===== src/rtl/read_miss_issuer_if.sv =====
`default_nettype none
// ============================================================================
//  Module      : read_miss_issuer_if
//  Description : Bundle of the tag-lookup miss handshake, the R_MISS_FIFO
//                write port, the CXL read-address channel and the
//                retirement/status signals of the read-miss issuer.
//                slave  : the issuer side
//                master : the environment (tag lookup, FIFO, CXL, return path)
//  Revision    : 1.0 - initial release
// ============================================================================
interface read_miss_issuer_if #(
    parameter int ADDR_WIDTH      = 32,
    parameter int MAX_OUTSTANDING = 8,
    parameter int CNT_WIDTH       = $clog2(MAX_OUTSTANDING + 1)
);
    // Miss intake from tag lookup
    logic                  miss_valid_i;
    logic                  miss_ready_o;
    logic [ADDR_WIDTH-1:0] miss_addr_i;

    // R_MISS_FIFO write port
    logic                  fifo_write_en_o;
    logic                  fifo_full_i;
    logic [ADDR_WIDTH-1:0] fifo_wdata_o;

    // CXL read-address channel
    logic                  cxl_arvalid_o;
    logic                  cxl_arready_i;
    logic [ADDR_WIDTH-1:0] cxl_araddr_o;

    // Retirement and status
    logic                  resp_done_i;
    logic [CNT_WIDTH-1:0]  outstanding_o;
    logic                  err_underflow_o;

    modport slave (
        input  miss_valid_i,
        output miss_ready_o,
        input  miss_addr_i,
        output fifo_write_en_o,
        input  fifo_full_i,
        output fifo_wdata_o,
        output cxl_arvalid_o,
        input  cxl_arready_i,
        output cxl_araddr_o,
        input  resp_done_i,
        output outstanding_o,
        output err_underflow_o
    );

    modport master (
        output miss_valid_i,
        input  miss_ready_o,
        output miss_addr_i,
        input  fifo_write_en_o,
        output fifo_full_i,
        input  fifo_wdata_o,
        input  cxl_arvalid_o,
        output cxl_arready_i,
        input  cxl_araddr_o,
        output resp_done_i,
        input  outstanding_o,
        input  err_underflow_o
    );
endinterface
`default_nettype wire


===== src/rtl/read_miss_issuer.sv =====
`default_nettype none
// ============================================================================
//  Module      : read_miss_issuer
//  Description : Request side of the read-miss path. Each accepted miss is
//                pushed into R_MISS_FIFO in the same cycle its read request
//                is raised to the CXL controller, so the return path always
//                finds the matching address at the FIFO head. A credit
//                counter of pushed-but-not-retired misses gates acceptance
//                so neither the FIFO nor the controller is oversubscribed.
//                MAX_OUTSTANDING must lie in 1..R_MISS_FIFO depth.
//  Revision    : 1.0 - initial release
// ============================================================================
module read_miss_issuer #(
    parameter int ADDR_WIDTH      = 32,
    parameter int MAX_OUTSTANDING = 8,
    parameter int CNT_WIDTH       = $clog2(MAX_OUTSTANDING + 1)
) (
    input  wire                 clk,
    input  wire                 rst_n,
    read_miss_issuer_if.slave   bus
);

    localparam logic [CNT_WIDTH-1:0] c_cnt_max  = CNT_WIDTH'(MAX_OUTSTANDING);
    localparam logic [CNT_WIDTH-1:0] c_cnt_one  = CNT_WIDTH'(1);
    localparam logic [CNT_WIDTH-1:0] c_cnt_zero = '0;

    typedef enum logic [0:0] {
        S_IDLE  = 1'b0,
        S_ISSUE = 1'b1
    } state_t;

    state_t                 r_state;
    state_t                 w_state_next;

    logic [ADDR_WIDTH-1:0]  r_addr;
    logic [ADDR_WIDTH-1:0]  w_addr_next;
    logic                   r_fifo_we;
    logic                   w_fifo_we_next;
    logic                   r_arvalid;
    logic                   w_arvalid_next;

    logic [CNT_WIDTH-1:0]   r_outstanding;
    logic [CNT_WIDTH-1:0]   w_outstanding_next;
    logic                   r_err_underflow;
    logic                   w_err_underflow_next;

    logic                   w_ready;
    logic                   w_accept;
    logic                   w_retire;

    // Acceptance gate: idle, a credit is free and the FIFO has room.
    // Qualified with rst_n so the tag stage never sees ready during reset.
    always_comb begin
        w_ready  = rst_n
                && (r_state == S_IDLE)
                && (r_outstanding < c_cnt_max)
                && !bus.fifo_full_i;
        w_accept = bus.miss_valid_i && w_ready;
        w_retire = bus.resp_done_i;
    end

    // FSM next-state and registered-output next values.
    always_comb begin
        w_state_next   = r_state;
        w_addr_next    = r_addr;
        w_fifo_we_next = 1'b0;
        w_arvalid_next = r_arvalid;
        case (r_state)
            S_IDLE: begin
                if (w_accept) begin
                    w_addr_next    = bus.miss_addr_i;
                    w_fifo_we_next = 1'b1;
                    w_arvalid_next = 1'b1;
                    w_state_next   = S_ISSUE;
                end
            end
            S_ISSUE: begin
                // Push is a single pulse; the request is held until taken.
                if (r_arvalid && bus.cxl_arready_i) begin
                    w_arvalid_next = 1'b0;
                    w_state_next   = S_IDLE;
                end
            end
            default: begin
                w_state_next   = S_IDLE;
                w_arvalid_next = 1'b0;
            end
        endcase
    end

    // FSM state and request/push registers.
    always_ff @(posedge clk) begin
        if (!rst_n) begin
            r_state   <= S_IDLE;
            r_addr    <= '0;
            r_fifo_we <= 1'b0;
            r_arvalid <= 1'b0;
        end else begin
            r_state   <= w_state_next;
            r_addr    <= w_addr_next;
            r_fifo_we <= w_fifo_we_next;
            r_arvalid <= w_arvalid_next;
        end
    end

    // Credit counter: +1 on the push cycle, -1 on retirement, net zero when
    // both coincide. A retirement with nothing in flight is flagged and the
    // count is left at zero rather than wrapping.
    always_comb begin
        w_outstanding_next   = r_outstanding;
        w_err_underflow_next = r_err_underflow;
        if (r_fifo_we && !w_retire) begin
            w_outstanding_next = r_outstanding + c_cnt_one;
        end else if (!r_fifo_we && w_retire) begin
            if (r_outstanding == c_cnt_zero) begin
                w_err_underflow_next = 1'b1;
            end else begin
                w_outstanding_next = r_outstanding - c_cnt_one;
            end
        end
    end

    // Counter and sticky error registers.
    always_ff @(posedge clk) begin
        if (!rst_n) begin
            r_outstanding   <= '0;
            r_err_underflow <= 1'b0;
        end else begin
            r_outstanding   <= w_outstanding_next;
            r_err_underflow <= w_err_underflow_next;
        end
    end

    // FIFO data and request address are the same captured register, so the
    // FIFO entry and the request can never disagree.
    always_comb begin
        bus.miss_ready_o    = w_ready;
        bus.fifo_write_en_o = r_fifo_we;
        bus.fifo_wdata_o    = r_addr;
        bus.cxl_arvalid_o   = r_arvalid;
        bus.cxl_araddr_o    = r_addr;
        bus.outstanding_o   = r_outstanding;
        bus.err_underflow_o = r_err_underflow;
    end

endmodule
`default_nettype wire


===== src/flat_wrapper.sv =====
// flat-port wrapper written by rule: the top's interface ports become plain ports
module read_miss_issuer_flat 
#(
    parameter int ADDR_WIDTH      = 32,
    parameter int MAX_OUTSTANDING = 8,
    parameter int CNT_WIDTH       = $clog2(MAX_OUTSTANDING + 1)
)
  (clk, rst_n, bus_miss_valid_i, bus_miss_ready_o, bus_miss_addr_i, bus_fifo_write_en_o, bus_fifo_full_i, bus_fifo_wdata_o, bus_cxl_arvalid_o, bus_cxl_arready_i, bus_cxl_araddr_o, bus_resp_done_i, bus_outstanding_o, bus_err_underflow_o);
  read_miss_issuer_if #(.ADDR_WIDTH(ADDR_WIDTH), .MAX_OUTSTANDING(MAX_OUTSTANDING), .CNT_WIDTH(CNT_WIDTH)) bus_i ();
  input  wire clk;
  input  wire rst_n;
  input wire logic [$bits(bus_i.miss_valid_i)-1:0] bus_miss_valid_i;
  output wire logic [$bits(bus_i.miss_ready_o)-1:0] bus_miss_ready_o;
  input wire logic [$bits(bus_i.miss_addr_i)-1:0] bus_miss_addr_i;
  output wire logic [$bits(bus_i.fifo_write_en_o)-1:0] bus_fifo_write_en_o;
  input wire logic [$bits(bus_i.fifo_full_i)-1:0] bus_fifo_full_i;
  output wire logic [$bits(bus_i.fifo_wdata_o)-1:0] bus_fifo_wdata_o;
  output wire logic [$bits(bus_i.cxl_arvalid_o)-1:0] bus_cxl_arvalid_o;
  input wire logic [$bits(bus_i.cxl_arready_i)-1:0] bus_cxl_arready_i;
  output wire logic [$bits(bus_i.cxl_araddr_o)-1:0] bus_cxl_araddr_o;
  input wire logic [$bits(bus_i.resp_done_i)-1:0] bus_resp_done_i;
  output wire logic [$bits(bus_i.outstanding_o)-1:0] bus_outstanding_o;
  output wire logic [$bits(bus_i.err_underflow_o)-1:0] bus_err_underflow_o;
  assign bus_i.miss_valid_i = bus_miss_valid_i;
  assign bus_miss_ready_o = bus_i.miss_ready_o;
  assign bus_i.miss_addr_i = bus_miss_addr_i;
  assign bus_fifo_write_en_o = bus_i.fifo_write_en_o;
  assign bus_i.fifo_full_i = bus_fifo_full_i;
  assign bus_fifo_wdata_o = bus_i.fifo_wdata_o;
  assign bus_cxl_arvalid_o = bus_i.cxl_arvalid_o;
  assign bus_i.cxl_arready_i = bus_cxl_arready_i;
  assign bus_cxl_araddr_o = bus_i.cxl_araddr_o;
  assign bus_i.resp_done_i = bus_resp_done_i;
  assign bus_outstanding_o = bus_i.outstanding_o;
  assign bus_err_underflow_o = bus_i.err_underflow_o;
  read_miss_issuer #(.ADDR_WIDTH(ADDR_WIDTH), .MAX_OUTSTANDING(MAX_OUTSTANDING), .CNT_WIDTH(CNT_WIDTH)) u_core (.clk(clk), .rst_n(rst_n), .bus(bus_i));
endmodule

===== config.mk =====
export PLATFORM = ihp-sg13g2
export DESIGN_NAME = read_miss_issuer_flat
export DESIGN_NICKNAME = d
export VERILOG_FILES = /design/src/rtl/read_miss_issuer_if.sv /design/src/rtl/read_miss_issuer.sv /design/src/flat_wrapper.sv
export SDC_FILE = /design/constraint.sdc
export NUM_CORES = 1
export LEC_CHECK = 0
export BUFFER_PORTS_ARGS = -buffer_cell sg13g2_buf_4
export CAP_MARGIN = 20
export CORE_ASPECT_RATIO = 0.9
export CORE_MARGIN = 24
export CORE_UTILIZATION = 47
export DETAILED_ROUTE_END_ITERATION = 8
export GPL_TIMING_DRIVEN = 0
export PLACE_DENSITY = 0.81
export RECOVER_POWER = 25
export SETUP_SLACK_MARGIN = 0.15
export SYNTH_ARGS = -nofsm -noshare
export SYNTH_HDL_FRONTEND = slang
export SYNTH_SLANG_ARGS = --single-unit

===== constraint.sdc =====
create_clock -name clk -period 1.2 [get_ports clk]
set_input_delay 0 -clock clk [delete_from_list [all_inputs] [get_ports clk]]
set_output_delay 0 -clock clk [all_outputs]
set_load 0.05 [all_outputs]

Word level (Yosys, flattened, before mapping)
Cells that the tools add are included.
- add/subtract/negate cells: 2
- $lt $le $gt $ge: 1
- equal/unequal tests: 3
- mux-type cells: 9
- bitwise operators: 3
- reductions and logical operators: 17
- operators with widths (operator ; count):
    $mux W4 ; 3
    $logic_and A1 B1 Y1 ; 7
    $reduce_and A2 Y1 ; 3
    $add A4 B1 Y4 const B ; 1
    $logic_not A4 Y1 ; 1
    $lt A4 B4 Y1 const B ; 1
    $mux W1 ; 4
    $ne A2 B1 Y1 const B ; 2
    $pmux W1 S2 ; 2
    $sub A4 B1 Y4 const B ; 1
    $logic_not A1 Y1 ; 3
    $not A1 Y1 ; 3
    $reduce_and A3 Y1 ; 1
    $ne A2 B2 Y1 const B ; 1
    $reduce_bool A2 Y1 ; 1
    $reduce_or A2 Y1 ; 1
- register bits after elaboration: 40
- bits of input ports: 38
- output and inout bits: 72
- logic and storage cells: 41

Depth between registers and ports, before layout
Gate-level depths: netlist of the first run.
- word-level depth: 7
- mapped depth: 6
- depth with buffers taken out: 4

Worst setup path after synthesis of the first run
No wires, ideal clock.
- kind: register to register
- from: register u_core.r_outstanding[0] (netlist: u_core.bus.outstanding_o[0])
- to: register u_core.r_outstanding[1] (netlist: u_core.bus.outstanding_o[1])
- setup time: 0.122 ns
- arrival time: 0.971 ns
- required time: 1.078 ns
- slack: 0.107 ns
- stages on the path, launching flop included: 6
- path buffers: 1
- clock period less this slack: 1.093 ns
- cells stage by stage: dfrbpq_1 > buf_8 > nor4_1 > nor3_1 > a21oi_1 > mux2_1
- word-level cells in the longest chain between the ends: 4
- elaborated cells between the ends (all ways): 8
- those cells by class: add/sub: 2; eq/ne: 1; mux: 3; reduce/logical: 2
- ends and longest elaborated chain (element ; line ; text):
    start, declared ; read_miss_issuer.sv:42 ; logic [CNT_WIDTH-1:0] r_outstanding;
    start signal, assigned ; read_miss_issuer.sv:129 ; r_outstanding <= w_outstanding_next;
    $sub A4 B1 Y4 ; read_miss_issuer.sv:118 ; w_outstanding_next = r_outstanding - c_cnt_one;
    $mux W4 ; read_miss_issuer.sv:115 ; if (r_outstanding == c_cnt_zero) begin
    $mux W4 ; read_miss_issuer.sv:114 ; end else if (!r_fifo_we && w_retire) begin
    $mux W4 ; read_miss_issuer.sv:112 ; if (r_fifo_we && !w_retire) begin
Several ways; a longest one is shown, not always the timed one. The select of a mux whose other input is x is not followed.
A chain may end at the register's enable or synchronous reset.

Final worst setup path of the first run
- from: register u_core.r_state
- to: register u_core.r_addr[1] (netlist: u_core.bus.cxl_araddr_o[1])
- word-level cells in the longest chain between the ends: 6
- ends and longest elaborated chain (element ; line ; text):
    start, declared ; read_miss_issuer.sv:32 ; state_t r_state;
    start signal, assigned ; read_miss_issuer.sv:99 ; r_state <= w_state_next;
    $not A1 Y1 (no source line) * ; n/a ;
    $logic_and A1 B1 Y1 ; read_miss_issuer.sv:55 ; && (r_state == S_IDLE)
    $logic_and A1 B1 Y1 ; read_miss_issuer.sv:56 ; && (r_outstanding < c_cnt_max)
    $logic_and A1 B1 Y1 ; read_miss_issuer.sv:57 ; && !bus.fifo_full_i;
    $logic_and A1 B1 Y1 ; read_miss_issuer.sv:58 ; w_accept = bus.miss_valid_i && w_ready;
    $reduce_and A2 Y1 (no source line) * ; n/a ;
    end signal, assigned ; read_miss_issuer.sv:100 ; r_addr <= w_addr_next;
    end, declared ; read_miss_issuer.sv:35 ; logic [ADDR_WIDTH-1:0] r_addr;
Mark *: on every way between the ends. The rest lies on a longest branch, timed or not.

==> impl_metrics.env, run 1 <==
export IMPL_outcome="completed"
export IMPL_final_setup_tns_ps=0
export IMPL_max_clock_freq_mhz=1000
export IMPL_synth_lib_cells_used_distinct=21
export IMPL_areaGrowthSynthToFinish_pct=59.48
export IMPL_die_height_um=131.0
export IMPL_fraction_of_power_consumed_by_sequential_logic_pct=62.4
export IMPL_max_fanout_violation_count=0
export IMPL_hold_class="in2reg"
export IMPL_route_detailed_vias_per_inst=4.482
export IMPL_synth_most_common_cell="dfrbpq_1"
export IMPL_whs_endpoint="u_core.bus.cxl_araddr_o[26]"
export IMPL_layout_cells_non_filler=371
export IMPL_layout_drive_gt1_share_pct=28.84
export IMPL_final_period_utilization_pct=83.31
export IMPL_drt_total_wl_um=9016
export IMPL_finalHoldViolCount=0
export IMPL_timing_max_cap_violations=0
export IMPL_grt_total_usage_pct=6.819
export IMPL_globalRoute_totalOverflow=0
export IMPL_clkLatencyLatePin_ps=230
export IMPL_floorplan_die_area_mm2=0.01838
export IMPL_combinationalPowerShare_pct=16.5
export IMPL_postRouteAntennaNets=0
export IMPL_clock_sinks=40
export IMPL_finalHoldWorstSlack_ps=25.97
export IMPL_static_leakage_power_nw=146.7
export IMPL_finClkSkew_ps=4.892
export IMPL_route_vias_total=1663
export IMPL_synth_seq_area_share_pct=54.44
export IMPL_power_internal_w=0.002431
export IMPL_timing_reg2reg_worst_path_depth=7
export IMPL_nWellTaps=0
export IMPL_post_synth_top_area_cell="dfrbpq_1"
export IMPL_required_ps=1320
export IMPL_avgSynthCellArea_um2=19.15
export IMPL_initial_core_util_pct=49.21
export IMPL_netlist_area_leader_share_pct=54.44
export IMPL_cp_cell_sequence="nor2_2 -> nand4_1 -> buf_4 -> buf_8 -> buf_2 -> mux2_1 -> and2_1"
export IMPL_antenna_diode_count=0
export IMPL_cp_buffers_inverters=3
export IMPL_ys_seq_elements=40
export IMPL_synth_cells=188
export IMPL_grt_setup_unrepaired="true"
export IMPL_wl_per_cell_um=24.30
export IMPL_synth_area_mm2=0.003600
export IMPL_synth_common_cells="40 x dfrbpq_1, 35 x buf_1, 34 x and2_1, 33 x mux2_1, 7 x o21ai_1"
export IMPL_ys_flop_type="dfrbpq_1"
export IMPL_dpl_hpwl_um=7624
export IMPL_post_cts_clock_slew_at_the_launch_and_capture_registers_of_the_worst_setup_and_hold_paths_ps=50
export IMPL_drt_pass1_iterations=4
export IMPL_worst_r2r_startpoint="u_core.r_state"
export IMPL_worst_slew_pin_transition_ps=242.2
export IMPL_finalNetCount=405
export IMPL_antenna_violations_before_repair=0
export IMPL_slowest_delay_ps=190
export IMPL_floorplan_die_width_um=140.3
export IMPL_timing_max_transition_violations_final=0
export IMPL_critical_path_slowest_cell="dfrbpq_2"
export IMPL_r2r_end="u_core.bus.cxl_araddr_o[1]"
export IMPL_io_pins=110
export IMPL_synth_warning_count=1
export IMPL_layout_min_cycle_time_ps=999.7
export IMPL_worst_ep_arrival_time_ps=1120
export IMPL_power_switching_w=0.0005951
export IMPL_cts_root_buf="buf_4"
export IMPL_critPathLaunchType="flip-flop"
export IMPL_synth_area_top_cells="dfrbpq_1 54%, mux2_1 17%, and2_1 8.6%, buf_1 7.1%, buf_8 2.6%"
export IMPL_power_ir_vdd_worst_v=0.005483
export IMPL_max_slew_margin_pct=90.34
export IMPL_cts_made_buffers=9
export IMPL_swShare_pct=19.67
export IMPL_cell_family_with_the_largest_share_of_critical_path_delay="buffers and inverters"
export IMPL_route_detailed_drc=0
export IMPL_power_total_w=0.003026
export IMPL_crit_path_max_fanout=6
export IMPL_crit_type="reg2reg"
export IMPL_max_clock_path_buffers=2
export IMPL_grt_max_degree=9
export IMPL_holdCritStartpoint="bus_miss_addr_i[26]"
export IMPL_global_route_wire_length_before_repair_um=13450
export IMPL_first_global_vias=1825
export IMPL_worstHoldPathCells=3
export IMPL_placement_io_buffers=108
export IMPL_power_frac_clock_pct=21.1
export IMPL_p_per_area_mw_per_mm2=527.1
export IMPL_worst_r2r_setup_slack_ps=200
export IMPL_cts_htree_levels=3
export IMPL_timing_critical_path_to_type="flip-flop"
export IMPL_gpl_final_weighted_congestion=0.5703
export IMPL_row_count=21
export IMPL_setup_violations=0
export IMPL_fp_coreArea_mm2=0.007316
export IMPL_postLayoutCoreUtil_pct=78.47
export IMPL_placed_cells_incl_taps=344
export IMPL_tritoncts="done"
export IMPL_drtIter0Drc=100
area by class of cell:
cell class	instances	area [um^2]
inverters	6	32.66
repair buffers	129	1653
fillers	318	1575
flip-flops and latches	40	1965
plain buffers	41	372.0
tie cells	40	290.3
clock buffers	15	174.2
multi-input cells	100	1254
routing by layer:
| layer | vias to the layer above | track usage [%] | wire length [um] |
|---|---|---|---|
| Metal5 | - | 0 | 0 |
| Metal4 | 0 | 0 | 60 |
| Metal3 | 22 | 10.53 | 3864 |
| Metal2 | 690 | 17.52 | 5091 |
| Metal1 | 951 | - | - |
cell usage in the layout, fill, tap and decap left out, drive strengths merged, types with 3 or more instances in the layout:
master  count
nor2b       3
buf       183
dfrbpq     40
and2       34
mux2       33
nor4        3
inv         6
o21ai       7
a21oi       6
tiehi      40
nor2        4
power by group through the flow:
stage	sequential, W	combinational [W]	clock (W)
after floorplan	0.00199	0.000211	0
after global placement	0.00191	0.000477	0
after detailed placement	0.00191	0.000494	0
after CTS	0.00189	0.000511	0.000655
after global routing	0.00189	0.000534	0.000706
final	0.00189	0.000501	0.000638
how the worst max path moves through the flow:
stage                     slack, ps                          end                   startpoint  depth (start not counted)
after CTS                       150  u_core.bus.outstanding_o[1]  u_core.bus.outstanding_o[0]                          6
after floorplan                 170  u_core.bus.outstanding_o[1]  u_core.bus.outstanding_o[1]                          4
after global routing            110  u_core.bus.cxl_araddr_o[24]  u_core.bus.outstanding_o[3]                          7
after global placement          180   u_core.bus.cxl_araddr_o[3]  u_core.bus.outstanding_o[3]                          6
after detailed placement        -80  u_core.bus.cxl_araddr_o[24]  u_core.bus.outstanding_o[3]                          7
final                           200   u_core.bus.cxl_araddr_o[1]               u_core.r_state                          7
worst min-delay path, delay by kind of cell:
family / cells / cell delay (ps)
mux: 1 / 100
buf+inv: 1 / 60
simple gates: 1 / 70
sequential cells by signal (all words and copies together) (netlist names):
register	count
u_core.bus.outstanding_o	4
u_core.bus.cxl_arvalid_o	1
u_core.r_state	1
u_core.bus.fifo_write_en_o	1
u_core.bus.cxl_araddr_o	32
u_core.bus.err_underflow_o	1
through the flow:
stage	worst slack, ps	area, um^2
final	200.3	5741
after detailed placement	-75.86	5519
after global placement	183.9	5454
after global routing	114.0	5741
after floorplan	167.3	3886
after CTS	151.0	5810
kinds of logic (layout without fill, tap and decap cells):
| family | after synthesis | in the layout | share of synthesized area [%] |
|---|---|---|---|
| simple gates | 53 | 53 | 13.81 |
| buf+inv | 47 | 191 | 11.24 |
| flops | 40 | 40 | 54.44 |
| mux | 33 | 33 | 16.63 |
| compound gates | 14 | 14 | 3.679 |
| other cells | 1 | 40 | 0.2016 |
what timing repair did:
item	CTS	global route
gates cloned	0	0
hold endpoints to repair	2	0
gates resized for setup	11	6
pin swaps	1	3
setup buffers	3	7
setup endpoints to repair	25	24
hold buffers	2	0
Note: power is estimated with default switching activity, not from simulation.
==> run 2, diff against run 1 <==
- clock period: 1.2 -> 1 ns (I/O delays scaled with it)
==> run 2 against run 1 <==
Compared with the run above: the flow now finishes with violations (setup timing); sequential share of layout area is 2.0 points lower; clock skew fell by 0.89 ps; via count up 2.8%; total power rose by 24%.
==> impl_metrics.env, run 2 (synthesis gave the netlist of run 1 again) <==
export IMPL_outcome="finished, violations left"
export IMPL_violations_in_the_final_reports="setup timing"
export IMPL_nWellTaps=0
export IMPL_power_ir_vdd_worst_v=0.005866
export IMPL_max_fanout_violation_count=0
export IMPL_crit_type="reg2reg"
export IMPL_route_detailed_drc=0
export IMPL_grt_total_usage_pct=7.189
export IMPL_initial_core_util_pct=49.21
export IMPL_finalNetCount=408
export IMPL_areaGrowthSynthToFinish_pct=69.71
export IMPL_drtIter0Drc=89
export IMPL_clock_sinks=40
export IMPL_metal3WireLength_um=3971
export IMPL_wl_per_cell_um=26.46
export IMPL_row_count=21
export IMPL_io_pins=110
export IMPL_cts_root_buf="buf_4"
export IMPL_finalHoldViolCount=0
export IMPL_final_setup_tns_ps=-40.90
export IMPL_setup_slack_ps=-20.18
export IMPL_whs_endpoint="u_core.bus.cxl_araddr_o[10]"
export IMPL_die_height_um=131.0
export IMPL_gpl_final_weighted_congestion=0.5807
export IMPL_most_common_cell_after_layout_fill_and_taps_aside="buf_4"
export IMPL_global_route_wire_length_before_repair_um=13890
export IMPL_drt_pass1_iterations=4
export IMPL_crit_path_max_fanout=5
export IMPL_top_layer_used_by_detailed_routing="Metal4"
export IMPL_tritoncts="done"
export IMPL_globalRoute_totalOverflow=0
export IMPL_grt_max_degree=9
export IMPL_fp_coreArea_mm2=0.007316
export IMPL_timing_max_cap_violations=0
export IMPL_static_leakage_power_nw=138.8
export IMPL_route_detailed_vias_per_inst=4.557
export IMPL_first_global_vias=1797
export IMPL_postRouteAntennaNets=0
export IMPL_post_cts_clock_slew_at_the_launch_and_capture_registers_of_the_worst_setup_and_hold_paths_ps=50
export IMPL_timing_reg2reg_worst_path_depth=7
export IMPL_holdCritStartpoint="bus_miss_addr_i[10]"
export IMPL_max_slew_margin_pct=90.39
export IMPL_detail_route_wirelength_metal2_um=5910
export IMPL_worstHoldPathCells=3
export IMPL_max_reg_flops=32
export IMPL_required_ps=1120
export IMPL_dpl_hpwl_um=7644
export IMPL_r2r_end="u_core.bus.cxl_araddr_o[19]"
export IMPL_placed_cells_incl_taps=344
export IMPL_critPathLaunchType="flip-flop"
export IMPL_wl_metal4_um=42
export IMPL_grt_setup_unrepaired="true"
export IMPL_layout_drive_gt1_share_pct=34.67
export IMPL_cts_made_buffers=9
export IMPL_timing_critical_path_to_type="flip-flop"
export IMPL_layout_min_cycle_time_ps=1020
export IMPL_final_cell_mix="97 x buf_4, 71 x buf_1, 40 x tiehi"
export IMPL_route_vias_total=1709
export IMPL_worst_r2r_startpoint="u_core.bus.outstanding_o[3]"
export IMPL_hold_class="in2reg"
export IMPL_final_period_utilization_pct=102.0
export IMPL_finalHoldWorstSlack_ps=22.95
export IMPL_antenna_diode_count=0
export IMPL_placement_io_buffers=108
export IMPL_layout_cells_non_filler=375
export IMPL_power_total_w=0.003751
export IMPL_worst_r2r_setup_slack_ps=-20
export IMPL_worst_slew_pin_transition_ps=241.0
export IMPL_floorplan_die_area_mm2=0.01838
export IMPL_max_clock_path_buffers=2
export IMPL_finClkSkew_ps=3.999
export IMPL_max_clock_freq_mhz=980.2
export IMPL_floorplan_die_width_um=140.3
export IMPL_timing_max_transition_violations_final=0
export IMPL_cts_htree_levels=3
export IMPL_worst_ep_arrival_time_ps=1140
export IMPL_clkLatencyLatePin_ps=230
export IMPL_drt_total_wl_um=9923
export IMPL_setup_violations=7
export IMPL_p_per_area_mw_per_mm2=614.0
export IMPL_antenna_violations_before_repair=0
## run 2: cell types whose count changed in the layout (fill, tap and decap cells not counted), sizes merged
| cell | previous run | this run |
|---|---|---|
| buf | 183 | 187 |
## run 2: how the worst max path moves through the flow
stage	cells past startpoint	startpoint	endpoint
finish	7	u_core.bus.outstanding_o[3]	u_core.bus.cxl_araddr_o[19]
global route	7	u_core.bus.outstanding_o[3]	u_core.bus.cxl_araddr_o[23]
CTS	7	u_core.bus.outstanding_o[3]	u_core.bus.cxl_araddr_o[0]
detailed placement	7	u_core.r_state	u_core.bus.cxl_araddr_o[5]
global placement	6	u_core.r_state	u_core.bus.cxl_araddr_o[13]
floorplan	6	u_core.bus.outstanding_o[3]	u_core.bus.cxl_araddr_o[11]
## run 2: timing repair
action | CTS | global route
setup buffers | 9 | 4
endpoints found under the setup margin | 39 | 41
gates resized for setup | 21 | 16
hold buffers | 1 | 1
pin swaps | 3 | 7
endpoints found under the hold margin | 1 | 1
## run 2: layout make-up
| cell class | instances | area [um^2] |
|---|---|---|
| multi-input cells | 100 | 1276 |
| clock buffers | 16 | 181.4 |
| tie cells | 40 | 290.3 |
| flip-flops and latches | 40 | 1969 |
| repair buffers | 132 | 1914 |
| fillers | 275 | 1207 |
| plain buffers | 41 | 446.3 |
| inverters | 6 | 32.66 |
## run 2: worst max-delay path: stages (launching register included)
cell and delay (ps):
dfrbpq_2 190, nor2_2 50, nand4_1 130, buf_8 140, buf_8 80, buf_16 70, mux2_1 140, and2_1 90
## run 2: report_power, final
| part | total (W) | internal [W] | switching, W |
|---|---|---|---|
| Clock | 0.000790 | 0.000408 | 0.000382 |
| Combinational | 0.000694 | 0.000348 | 0.000346 |
| Sequential | 0.00227 | 0.00224 | 0.0000273 |
| Total | 0.00375 | 0.00300 | 0.000755 |
## run 2: metal layers
layer	up-vias	global-route usage (%)
Metal4	0	0
Metal5	-	0
Metal3	14	10.29
Metal2	741	19.51
Metal1	954	-
## run 2: metrics by stage
stage                     worst slack, ps  util (%)  area (um^2)
after global routing               -69.82     83.51         6109
after detailed placement           -212.4     76.44         5592
after floorplan                     28.13         -         3959
final                              -20.18     83.51         6109
after global placement              40.29     75.55         5527
after CTS                          -3.958     82.61         6044
==> run 3, diff against run 2 <==
- GPL_TIMING_DRIVEN: 0 -> not set
- clock period: 1 -> 1.1 ns (I/O delays scaled with it)
==> run 3 against run 2 <==
Compared with the run above: the flow now finishes without violations; count of clock-buffer cells in the layout stayed put; total power decreased by 13%; via count decreased by 11%; cell count decreased by 11%; flip-flop and latch count unchanged; critical endpoint is now u_core.bus.cxl_araddr_o[20]; critical path type unchanged; largest cell class is now flip-flops and latches.
==> impl_metrics.env, run 3 (synthesis gave the netlist of run 1 again) <==
export IMPL_outcome="completed"
export IMPL_crit_path_max_fanout=6
export IMPL_worst_slew_pin_transition_ps=236.9
export IMPL_die_height_um=131.0
export IMPL_floorplan_die_area_mm2=0.01838
export IMPL_cts_htree_levels=3
export IMPL_drt_total_wl_um=8649
export IMPL_gpl_final_weighted_congestion=0.5665
export IMPL_static_leakage_power_nw=167.7
export IMPL_initial_core_util_pct=49.21
export IMPL_dpl_hpwl_um=7177
export IMPL_finalNetCount=365
export IMPL_floorplan_die_width_um=140.3
export IMPL_timing_critical_path_to_type="flip-flop"
export IMPL_crit_type="reg2reg"
export IMPL_drtIter0Drc=85
export IMPL_slowest_delay_ps=190
export IMPL_cts_made_buffers=9
export IMPL_power_ir_vdd_worst_v=0.01076
export IMPL_most_common_cell_after_layout_fill_and_taps_aside="buf_4"
export IMPL_critPathLaunchType="flip-flop"
export IMPL_hold_class="in2reg"
export IMPL_cp_cell_sequence="nor2_2 -> nand4_1 -> buf_4 -> buf_8 -> mux2_1 -> and2_1"
export IMPL_max_clock_freq_mhz=1054
export IMPL_grt_max_degree=9
export IMPL_areaGrowthSynthToFinish_pct=48.89
export IMPL_layout_drive_gt1_share_pct=31.33
export IMPL_required_ps=1220
export IMPL_p_per_area_mw_per_mm2=611.5
export IMPL_nWellTaps=0
export IMPL_final_cell_mix="92 x buf_4, 48 x buf_1, 40 x tiehi"
export IMPL_timing_max_transition_violations_final=0
export IMPL_io_pins=110
export IMPL_max_reg_flops=32
export IMPL_layout_cells_non_filler=332
export IMPL_max_fanout_violation_count=0
export IMPL_setup_violations=0
export IMPL_max_clock_path_buffers=2
export IMPL_worst_r2r_setup_slack_ps=150
export IMPL_finalHoldViolCount=0
export IMPL_wl_per_cell_um=26.05
export IMPL_max_slew_margin_pct=90.55
export IMPL_final_design_area_no_fill_mm2=0.005360
export IMPL_layout_min_cycle_time_ps=948.6
export IMPL_worst_ep_arrival_time_ps=1070
export IMPL_postRouteAntennaNets=0
export IMPL_timing_max_cap_violations=0
export IMPL_finClkSkew_ps=3.489
export IMPL_grt_total_usage_pct=6.574
export IMPL_grt_setup_unrepaired="true"
export IMPL_postLayoutCoreUtil_pct=73.26
export IMPL_route_detailed_vias_per_inst=4.572
export IMPL_placed_area_mm2=0.005236
export IMPL_fp_coreArea_mm2=0.007316
export IMPL_antenna_diode_count=0
export IMPL_first_global_vias=1685
export IMPL_cell_family_with_the_largest_share_of_critical_path_delay="simple AND/OR/NAND/NOR gates"
export IMPL_tritoncts="done"
export IMPL_clkLatencyLatePin_ps=230
export IMPL_globalRoute_totalOverflow=0
export IMPL_critical_path_slowest_cell="dfrbpq_2"
export IMPL_placement_io_buffers=109
export IMPL_post_cts_clock_slew_at_the_launch_and_capture_registers_of_the_worst_setup_and_hold_paths_ps=40
export IMPL_final_period_utilization_pct=86.24
export IMPL_clock_sinks=40
export IMPL_route_detailed_drc=0
export IMPL_cts_root_buf="buf_4"
export IMPL_cp_buffers_inverters=2
export IMPL_global_route_wire_length_before_repair_um=12740
export IMPL_placed_cells_incl_taps=308
export IMPL_finalHoldWorstSlack_ps=21.50
export IMPL_route_vias_total=1518
export IMPL_antenna_violations_before_repair=0
export IMPL_row_count=21
export IMPL_final_setup_tns_ps=0
export IMPL_drt_pass1_iterations=4
export IMPL_num_fill_cells=337
## run 3: changes by cell type in the layout (fill, tap and decap cells not counted), moves of 2 or more
cell,delta
buf_16,-9
buf_2,-4
dfrbpq_1,+2
a21oi_2,-3
buf_1,-23
a21oi_1,+3
buf_4,-5
dfrbpq_2,-2
## run 3: layout make-up
type / instances / area, um^2 / share of cell area (%)
Sequential cell: 40 / 1965 / 36.66
Timing Repair Buffer: 130 / 1637 / 30.53
Inverter: 6 / 32.66 / 0.6093
Tie cell: 40 / 290.3 / 5.416
Clock buffer: 16 / 181.4 / 3.385
Multi-Input combinational cell: 100 / 1254 / 23.39
## run 3: worst reg2reg max path, stage delays in order (launching register included)
cell and delay, ps:
dfrbpq_2 190, nor2_2 50, nand4_1 140, buf_4 140, buf_8 90, mux2_1 130, and2_1 90
## run 3: routing by layer
layer | GRT usage, % | wire, um | vias to the layer above | share of wire, %
Metal5 | 0 | 0 | - | 0
Metal4 | 0 | 15 | 0 | 0.17
Metal3 | 10.14 | 3779 | 4 | 44
Metal2 | 16.90 | 4855 | 650 | 56
Metal1 | - | - | 864 | -
## run 3: where the power goes
part	internal [W]	switching (W)
clock	0.000371	0.000340
combinational	0.000226	0.000278
sequential	0.00204	0.0000267
## run 3: what timing repair did
action,4_1_cts,5_1_grt
hold endpoints to repair,1,0
pin swaps,0,1
endpoints found under the setup margin,24,34
resized for setup,9,1
hold buffers,1,0
setup buffers,5,2
## run 3: metrics by stage
step	total power, W	setup slack, ps
global placement	0.002591	94.61
global route	0.003387	82.08
floorplan	0.002408	128.1
finish	0.003277	151.4
detailed placement	0.002598	46.81
CTS	0.003311	146.9
## run 3: final timing paths
| kind | endpoint | from | cells after the start |
|---|---|---|---|
| max | u_core.bus.cxl_araddr_o[20] | u_core.r_state | 6 |
| min | u_core.bus.cxl_araddr_o[4] | bus_miss_addr_i[4] | 3 |
| max reg2reg | u_core.bus.cxl_araddr_o[20] | u_core.r_state | 6 |
| min reg2reg | u_core.bus.err_underflow_o | u_core.bus.err_underflow_o | 2 |
